[src/rtl/config.svh]
// rtl/config.svh - global datapath word width
`ifndef CONFIG_SVH
`define CONFIG_SVH
`ifndef N
`define N 32
`endif
`endif

[src/rtl/mlp_pkg.sv]
// rtl/mlp_pkg.sv - shared MLP datapath types, constants and signed-magnitude helpers
`include "config.svh"

package mlp_pkg;

    localparam int FRAC_BITS = 17;
    localparam int ROWS      = 6;
    localparam int COLS      = 6;
    // Wide enough that COLS full-scale words can be summed without overflow.
    localparam int ACC_W     = `N + $clog2(COLS) + 1;

    typedef logic [`N-1:0] word_t;

    typedef enum logic [1:0] {
        ST_IDLE,
        ST_ACC,
        ST_OUT
    } acc_state_t;

    // Signed-magnitude to two's complement at accumulator width; -0 maps to 0.
    function automatic logic signed [ACC_W-1:0] sm_to_tc(input word_t w);
        logic signed [ACC_W-1:0] mag;
        mag = $signed({{(ACC_W-`N+1){1'b0}}, w[`N-2:0]});
        return w[`N-1] ? -mag : mag;
    endfunction

endpackage

[src/rtl/sm_saturate.sv]
// rtl/sm_saturate.sv - two's complement to clamped signed-magnitude (optional RELU_EN)
`include "config.svh"

module sm_saturate
    import mlp_pkg::*;
(
    input  logic signed [ACC_W-1:0] i_tc,
    output word_t                   o_data,
    output logic                    o_sat
);

    localparam logic [ACC_W-1:0] MAX_MAG = ACC_W'({(`N-1){1'b1}});

    logic             w_neg;
    logic [ACC_W-1:0] w_abs;
    logic [`N-2:0]    w_mag;

    assign w_neg = i_tc[ACC_W-1];
    assign w_abs = w_neg ? $unsigned(-i_tc) : $unsigned(i_tc);

    // Clamp the magnitude and build the output word; zero is always +0.
    always_comb begin
        o_sat = 1'b0;
        w_mag = w_abs[`N-2:0];
        if (w_abs > MAX_MAG) begin
            o_sat = 1'b1;
            w_mag = '1;
        end
`ifdef RELU_EN
        // Negative sums are rectified; o_sat still reflects the pre-ReLU clamp.
        if (w_neg || (w_abs == '0))
            o_data = '0;
        else
            o_data = {1'b0, w_mag};
`else
        if (w_abs == '0)
            o_data = '0;
        else
            o_data = {w_neg, w_mag};
`endif
    end

endmodule

[src/rtl/row_accumulator.sv]
// rtl/row_accumulator.sv - serial per-row sum of a captured RxC matrix (macro RELU_EN)
`include "config.svh"

module row_accumulator
    import mlp_pkg::*;
#(
    parameter int R = ROWS,
    parameter int C = COLS
)(
    input  logic                          clk,
    input  logic                          rst,
    input  logic                          in_valid,
    output logic                          in_ready,
    input  logic [0:R-1][0:C-1][`N-1:0]   in_mat,
    output logic                          out_valid,
    input  logic                          out_ready,
    output logic [`N-1:0]                 out_data,
    output logic [$clog2(R)-1:0]          out_row,
    output logic                          out_last,
    output logic                          out_sat
);

    localparam int RW = $clog2(R);
    localparam int CW = $clog2(C);
    localparam logic [RW-1:0] ROW_LAST = RW'(R-1);
    localparam logic [CW-1:0] COL_LAST = CW'(C-1);

    acc_state_t                 r_state;
    acc_state_t                 w_state_next;
    logic [RW-1:0]              r_row;
    logic [CW-1:0]              r_col;
    logic signed [ACC_W-1:0]    r_acc;
    logic signed [ACC_W-1:0]    w_acc_next;
    logic [0:R-1][0:C-1][`N-1:0] r_mat;
    word_t                      r_out_data;
    logic [RW-1:0]              r_out_row;
    logic                       r_out_last;
    logic                       r_out_sat;
    word_t                      w_sat_data;
    logic                       w_sat_flag;
    logic                       w_cap;

    assign in_ready   = (r_state == ST_IDLE);
    assign out_valid  = (r_state == ST_OUT);
    assign w_cap      = in_valid & in_ready;
    assign w_acc_next = r_acc + sm_to_tc(r_mat[r_row][r_col]);

    assign out_data = r_out_data;
    assign out_row  = r_out_row;
    assign out_last = r_out_last;
    assign out_sat  = r_out_sat;

    // The final add of a row is converted directly so the sum lands in OUT without an extra cycle.
    sm_saturate u_sat (
        .i_tc   (w_acc_next),
        .o_data (w_sat_data),
        .o_sat  (w_sat_flag)
    );

    // State register.
    always_ff @(posedge clk or posedge rst) begin
        if (rst)
            r_state <= ST_IDLE;
        else
            r_state <= w_state_next;
    end

    // Next-state logic.
    always_comb begin
        w_state_next = r_state;
        case (r_state)
            ST_IDLE: if (w_cap)              w_state_next = ST_ACC;
            ST_ACC:  if (r_col == COL_LAST)  w_state_next = ST_OUT;
            ST_OUT:  if (out_ready)          w_state_next = (r_row == ROW_LAST) ? ST_IDLE : ST_ACC;
            default:                         w_state_next = ST_IDLE;
        endcase
    end

    // Matrix snapshot, taken only on the capture handshake.
    always_ff @(posedge clk) begin
        if (w_cap)
            r_mat <= in_mat;
    end

    // Row/column counters, accumulator and registered row result.
    always_ff @(posedge clk or posedge rst) begin
        if (rst) begin
            r_row      <= '0;
            r_col      <= '0;
            r_acc      <= '0;
            r_out_data <= '0;
            r_out_row  <= '0;
            r_out_last <= 1'b0;
            r_out_sat  <= 1'b0;
        end else begin
            case (r_state)
                ST_IDLE: begin
                    if (w_cap) begin
                        r_row <= '0;
                        r_col <= '0;
                        r_acc <= '0;
                    end
                end
                ST_ACC: begin
                    r_acc <= w_acc_next;
                    r_col <= r_col + 1'b1;
                    if (r_col == COL_LAST) begin
                        r_out_data <= w_sat_data;
                        r_out_sat  <= w_sat_flag;
                        r_out_row  <= r_row;
                        r_out_last <= (r_row == ROW_LAST);
                    end
                end
                ST_OUT: begin
                    if (out_ready && (r_row != ROW_LAST)) begin
                        r_row <= r_row + 1'b1;
                        r_col <= '0;
                        r_acc <= '0;
                    end
                end
                default: ;
            endcase
        end
    end

endmodule
[config.mk]
export PLATFORM = ihp-sg13g2
export DESIGN_NAME = row_accumulator
export DESIGN_NICKNAME = d
export VERILOG_FILES = /design/src/rtl/mlp_pkg.sv /design/src/rtl/sm_saturate.sv /design/src/rtl/row_accumulator.sv
export VERILOG_INCLUDE_DIRS = /design/src /design/src/rtl
export SDC_FILE = /design/constraint.sdc
export NUM_CORES = 2
export LEC_CHECK = 0
export ABC_AREA = 1
export BUFFER_PORTS_ARGS = -buffer_cell sg13g2_buf_4
export CAP_MARGIN = 40
export CORE_UTILIZATION = 30
export DETAILED_ROUTE_END_ITERATION = 16
export SYNTH_ARGS = -nofsm -noshare
export SYNTH_HDL_FRONTEND = slang
export SYNTH_SLANG_ARGS = --single-unit
[constraint.sdc]
create_clock -name clk -period 11.82 [get_ports clk]
set_clock_uncertainty 0.2 [all_clocks]
set_input_delay 1.773 -clock clk [delete_from_list [all_inputs] [get_ports clk]]
set_output_delay 1.773 -clock clk [all_outputs]
set_load 0.03 [all_outputs]
# After elaboration in Yosys (flattened, before gate mapping)
# Cells that the tools add are included.
[word_totals]
reg_bits = 1233
inputBits = 1156
[op_classes]
addsub = 5
order_cmp = 3
eq_ne = 9
mux = 24
bitwise = 3
n_reduce_logical = 9
[op_table]
columns = ["op", "n"]
rows = [
  ["binary-select mux 192 bit (select 3 bit)", 1],
  ["2-to-1 mux 192 bit", 2],
  ["2-to-1 mux 36 bit", 4],
  ["case mux 36 bit (3 select lines)", 1],
  ["binary-select mux 32 bit (select 3 bit)", 1],
  ["2-to-1 mux 32 bit", 3],
  ["adder 36 bit", 1],
  ["greater-than comparator 36 x 31 -> 1 bit, second input constant", 1],
  ["logical NOT 36 bit", 1],
  ["negation 31 -> 36 bit", 1],
  ["negation 36 bit", 1],
  ["2-to-1 mux 31 bit", 1],
  ["2-to-1 mux 3 bit", 3],
  ["case mux 3 bit (3 select lines)", 1],
  ["AND reduction 3 bit", 3],
  [">= comparator 4 bit, second input constant", 2],
  ["NOT 3 -> 4 bit", 2],
  ["adder 3 x 1 -> 3 bit, second input constant", 2],
  ["== test 3 bit, second input constant", 2],
  ["2-to-1 mux 2 bit", 3],
  ["inequality test 2 x 1 -> 1 bit, second input constant", 3],
  ["case mux 2 bit (3 select lines)", 1],
  ["case mux 3 bit (2 select lines)", 1],
  ["inequality test 3 bit, second input constant", 1],
  ["10 further kinds", 11],
]

# Logic depth before layout (Yosys ltp)
[depth]
word_depth = 15
depth_mapped = 60

# Hierarchy
# Synthesis repeated with hierarchy kept, for this count alone.
[hier_totals]
hier_cells = 5480
hier_area_um2 = 111790.6
[modules_own_cells]
columns = ["mod", "instances", "cells_per_inst", "area_each_um2", "seq_area_each_um2"]
rows = [
  ["row_accumulator", 1, 5310, 110063.3, 60403.2],
  ["sm_saturate", 1, 170, 1727.3, 0.0],
]

# Worst setup path before layout
# No wires, ideal clock.
[synth_path]
path_type = "reg2reg"
startpoint = "reg r_row[0]"
endpoint = "reg r_out_data[10] (netlist: out_data[10])"
setup_ps = 118
arrival_ps = 4239
slack_ps = 7263
stages_incl_launch_ff = 49
path_cell_list = "dfrbpq_1 -> buf_16 -> buf_8 -> buf_8 -> buf_16 -> buf_8 -> buf_8 -> buf_8 -> buf_8 -> buf_4 -> buf_4 -> buf_8 -> buf_8 -> buf_8 -> buf_8 -> buf_4 -> buf_4 -> buf_8 -> [... 13 more ...] -> buf_1 -> xnor2_1 -> inv_1 -> nor2_1 -> nand2_1 -> nand2_2 -> nand2_2 -> nand2_2 -> nand2_2 -> xnor2_1 -> buf_2 -> nand3_1 -> nand2_2 -> nand2_2 -> buf_8 -> buf_16 -> nor2_2 -> nor2b_2"
[synth_via]
elab_chain_len = 15
[synth_rtl]
columns = ["element", "line_no", "text"]
rows = [
  ["start, declared", "row_accumulator.sv:30", "logic [RW-1:0] r_row;"],
  ["start signal, assigned", "row_accumulator.sv:116", "r_row <= r_row + 1'b1;"],
  ["NOT 3 -> 4 bit (not written as such) (*)", "row_accumulator.sv:46", "assign w_acc_next = r_acc + sm_to_tc(r_mat[r_row][r_col]);"],
  ["binary-select mux 192 bit (select 3 bit) (*)", "row_accumulator.sv:46", ""],
  ["2-to-1 mux 192 bit (not written as such) (*) (2 in a row)", "row_accumulator.sv:46", ""],
  ["binary-select mux 32 bit (select 3 bit) (*)", "row_accumulator.sv:46", ""],
  ["2-to-1 mux 32 bit (not written as such) (*) (2 in a row)", "row_accumulator.sv:46", ""],
  ["negation 31 -> 36 bit", "mlp_pkg.sv:24", "return w[`N-1] ? -mag : mag;"],
  ["2-to-1 mux 36 bit (*)", "mlp_pkg.sv:24", ""],
  ["adder 36 bit (*)", "row_accumulator.sv:46", ""],
  ["negation 36 bit", "sm_saturate.sv:19", "assign w_abs = w_neg ? $unsigned(-i_tc) : $unsigned(i_tc);"],
  ["2-to-1 mux 36 bit (*)", "sm_saturate.sv:19", ""],
  ["greater-than comparator 36 x 31 -> 1 bit", "sm_saturate.sv:25", "if (w_abs > MAX_MAG) begin"],
  ["2-to-1 mux 31 bit", "sm_saturate.sv:25", ""],
  ["2-to-1 mux 32 bit (*)", "sm_saturate.sv:36", "if (w_abs == '0)"],
  ["end signal, assigned", "row_accumulator.sv:108", "r_out_data <= w_sat_data;"],
  ["end, declared", "row_accumulator.sv:35", "word_t r_out_data;"],
]
# Mark *: on every way between the ends. The rest lies on a longest branch, timed or not. The select of a mux whose other input is x is not followed.
# A chain may end at the register's enable or synchronous reset.

# Worst setup path after layout
[layout_path]
startpoint = "reg r_col[0]"
endpoint = "reg r_out_data[22] (netlist: out_data[22])"
[layout_via]
elab_chain_len = 12
[layout_rtl]
columns = ["element", "line_no", "text"]
rows = [
  ["start, declared", "row_accumulator.sv:31", "logic [CW-1:0] r_col;"],
  ["start signal, assigned", "row_accumulator.sv:106", "r_col <= r_col + 1'b1;"],
  ["NOT 3 -> 4 bit (not written as such)", "row_accumulator.sv:46", ""],
  ["binary-select mux 32 bit (select 3 bit)", "row_accumulator.sv:46", ""],
  ["2-to-1 mux 32 bit (not written as such) (2 in a row)", "row_accumulator.sv:46", ""],
  ["negation 31 -> 36 bit", "mlp_pkg.sv:24", ""],
  ["2-to-1 mux 36 bit", "mlp_pkg.sv:24", ""],
  ["adder 36 bit", "row_accumulator.sv:46", ""],
  ["negation 36 bit", "sm_saturate.sv:19", ""],
  ["2-to-1 mux 36 bit", "sm_saturate.sv:19", ""],
  ["greater-than comparator 36 x 31 -> 1 bit", "sm_saturate.sv:25", ""],
  ["2-to-1 mux 31 bit", "sm_saturate.sv:25", ""],
  ["2-to-1 mux 32 bit", "sm_saturate.sv:36", ""],
]
# Parallel ways exist; a longest one is shown, timed or not. The select of a mux whose other input is x is not followed.

==> results.sh <==
export IMPL_syn_to_final_growth_pct=30.3
export IMPL_rrSetupSlack_ns=4.50
export IMPL_drv_cap=0
export IMPL_synth_area_mm2=0.112
export IMPL_clock_sinks=1233
export IMPL_ys_ff_latch=1233
export IMPL_status="finished, violations left"
export IMPL_max_freq_mhz=137
export IMPL_cp_required_ns=11.93
export IMPL_cts_max_level=5
export IMPL_yosys_warnings=1
export IMPL_hp_class="register to register"
export IMPL_synthTopCellsByArea="dfrbpq_1 (54%), mux2_1 (19%), nand2b_1 (5.2%)"
export IMPL_die_area_mm2=0.419
export IMPL_ios=1195
export IMPL_tightest_slew_ns=1.04
export IMPL_slew_headroom_pct=58.5
export IMPL_p_leak_uw=15.2
export IMPL_slew_viol_final=0
export IMPL_fin_tns_setup_ns=0
export IMPL_core_mm2=0.372
export IMPL_finalCritPeriodShare_pct=61.9
export IMPL_numCtsBuffers=204
export IMPL_ys_top_cells_by_count="dfrbpq_1 (1233), mux2_1 (1154), nand2b_1 (648)"
export IMPL_synthXorXnorAreaFrac_pct=0.736
export IMPL_avgViaCountPerCell=5.78
export IMPL_grt_overflow_total=0
export IMPL_fp_dieW_um=647
export IMPL_ys_types=38
export IMPL_firstDrtPassIters=5
export IMPL_synth_top_area_share_pct=53.8
export IMPL_drc=0
export IMPL_cts_resized=0
export IMPL_die_y_um=647
export IMPL_num_rows=161
export IMPL_violations="max-fanout violations"
export IMPL_routed_wl_metal4_um=9020
export IMPL_min_from="r_mat[141]$_DFFE_PP_"
export IMPL_gp_congestion=0.638
export IMPL_reg2reg_depth=47
export IMPL_rsz0062_at_grt="no"
export IMPL_r2r_start="r_col[0]$_DFFE_PP0P_"
export IMPL_synth_ff_type="dfrbpq_1"
export IMPL_cp_start_kind="register"
export IMPL_power_density_mw_per_mm2=147
export IMPL_wl_metal2_um=170000
export IMPL_syn_area_per_cell_um2=19.9
export IMPL_portBuffers=1194
export IMPL_cp_end_kind="register"
export IMPL_total_power_uw=21500
export IMPL_grt_max_degree=17
export IMPL_antenna_found_initial=9
export IMPL_synthSimpleGateAreaFrac_pct=14.5
export IMPL_wl_metal3_um=175000
export IMPL_crit_top_cell="nand2_2"
export IMPL_cts_root_buf="buf_16"
export IMPL_clock_latency_ns=0.45
export IMPL_cp_slowest_cell="nor2_1"
export IMPL_synth_yosys_seq_area_share_pct=53.8
export IMPL_synthMuxAreaShare_pct=18.6
export IMPL_synth_compound_area_share_pct=6.84
export IMPL_grt_usage_pct=10.5
export IMPL_setup_viol=0
export IMPL_post_route_min_period_ns=7.32
export IMPL_avgRoutedWirePerCell_um=42.5
export IMPL_crit_arrival_ns=7.43
export IMPL_post_cts_setup_buffer_count=0
export IMPL_nWellTaps=0
export IMPL_layout_nets=9487
export IMPL_hold_buffers=0
export IMPL_clockBufferDepth=4
export IMPL_regToRegEndpoint="out_data[22]$_DFFE_PP0P_"
export IMPL_layout_drive_gt1_share_pct=18.8
export IMPL_path_class="register to register"
export IMPL_hold_viol=0
export IMPL_holdPathEnd="r_mat[141]$_DFFE_PP_"
export IMPL_drt_iter0_markers=2785
export IMPL_drv_fanout=1
export IMPL_synth_comb_area_leader="multiplexers"
export IMPL_wirelength_um=355000
export IMPL_hold_depth=2
export IMPL_num_vias=48200
export IMPL_ant_nets=0
export IMPL_cp_max_fo=8
export IMPL_hpwl_um=300000
export IMPL_grt_pass1_vias=52100
export IMPL_syn_inst=5639
export IMPL_synth_most_common_cell="dfrbpq_1"
export IMPL_cts_tree="done"
export IMPL_critPathMaxStageDelay_ns=0.78
export IMPL_path_clk_slew_ns=0.02
export IMPL_ir_worst_vdd_mv=6.73
export IMPL_initial_core_util_pct=30.2
export IMPL_yosysTopAreaCell="dfrbpq_1"
export IMPL_grt_pass1_wl_um=475000
[registers in the layout, summed over array words and instances, names as in the netlist]
name      flops
r_mat      1152
r_state       2
r_acc        36
out_sat       1
r_col         3
r_row         3
out_row       3
out_data     32
out_last      1
[power breakdown]
group | total, uW | internal [uW] | switching [uW]
logic | 8200 | 3670 | 4530
registers | 9340 | 8560 | 780
clock network | 3950 | 2580 | 1370
[final cells by class]
type,instances,area [um2]
antenna,2,10.9
clock buffer,209,9480
clock inverter,3,23.6
fill,22400,226000
inverter,179,1060
multi-input combinational,3808,45700
sequential,1233,60400
tie,1152,8360
timing repair buffer,1753,21400
[per-layer routing]
metal / vias up / track usage [%] / part of all wire [%]
Metal5: - / 0.0960 / 0.28
Metal4: 16 / 0.273 / 2.5
Metal3: 1080 / 18.9 / 49
Metal2: 22400 / 23.0 / 48
Metal1: 24700 / - / -
[how the worst max path moves through the flow]
| stage | to | depth (start not counted) | slack [ns] | startpoint |
|---|---|---|---|---|
| 2_1_floorplan | out_data[10]$_DFFE_PP0P_ | 48 | 7.26 | r_row[0]$_DFFE_PP0P_ |
| 3_3_place_gp | out_data[24]$_DFFE_PP0P_ | 47 | 4.60 | r_col[0]$_DFFE_PP0P_ |
| 3_5_place_dp | out_data[25]$_DFFE_PP0P_ | 47 | 4.42 | r_col[0]$_DFFE_PP0P_ |
| 4_1_cts | out_data[25]$_DFFE_PP0P_ | 47 | 4.39 | r_col[0]$_DFFE_PP0P_ |
| 5_1_grt | out_data[27]$_DFFE_PP0P_ | 47 | 3.70 | r_col[0]$_DFFE_PP0P_ |
| 6_report | out_data[22]$_DFFE_PP0P_ | 47 | 4.50 | r_col[0]$_DFFE_PP0P_ |
[per-stage QoR]
stage	instances	area (um2)	hold WS, ns	utilization (%)	setup slack (ns)
2_1_floorplan	6790	121000	0.0679	-	7.26
3_3_place_gp	8124	137000	0.0797	36.8	4.60
3_5_place_dp	8125	137000	0.0847	36.8	4.42
4_1_cts	8337	146000	0.0909	39.4	4.39
5_1_grt	8339	146000	0.106	39.4	3.70
6_report	8339	146000	0.0922	39.4	4.50
[worst max-delay path: cells and delay by family, from the launching register on]
kind	cells	cell delay, ns
flip-flops	1	0.23
AO/OA/AOI/OAI	4	0.50
AND/OR/NAND/NOR	36	3.98
XOR/XNOR	1	0.22
buffers and inverters	6	2.05
[cells by family after synthesis]
| kind of cell | count (synthesis) |
|---|---|
| AO/OA/AOI/OAI | 763 |
| other | 1 |
| buffers and inverters | 597 |
| multiplexers | 1154 |
| XOR/XNOR | 57 |
| AND/OR/NAND/NOR | 1834 |
| flip-flops | 1233 |
[layout by cell type (no fill, tap or decap), drive strengths merged, types with 2 or more instances in the layout]
master | synthesis | routed
tiehi | 1 | 1152
nand3b | 20 | 20
xnor2 | 43 | 43
nor3 | 7 | 7
nand3 | 450 | 450
a21o | 105 | 105
nand4 | 5 | 5
antennanp | 0 | 2
nor4 | 16 | 16
buf | 418 | 1962
or2 | 5 | 5
mux2 | 1154 | 1154
and2 | 6 | 6
inv | 179 | 182
dfrbpq | 1233 | 1233
nor2 | 188 | 188
nand2 | 386 | 386
or4 | 2 | 2
nand2b | 650 | 650
nor2b | 98 | 98
a21oi | 320 | 320
xor2 | 14 | 14
a22oi | 200 | 200
o21ai | 138 | 138
(Power assumes the default switching activity.)
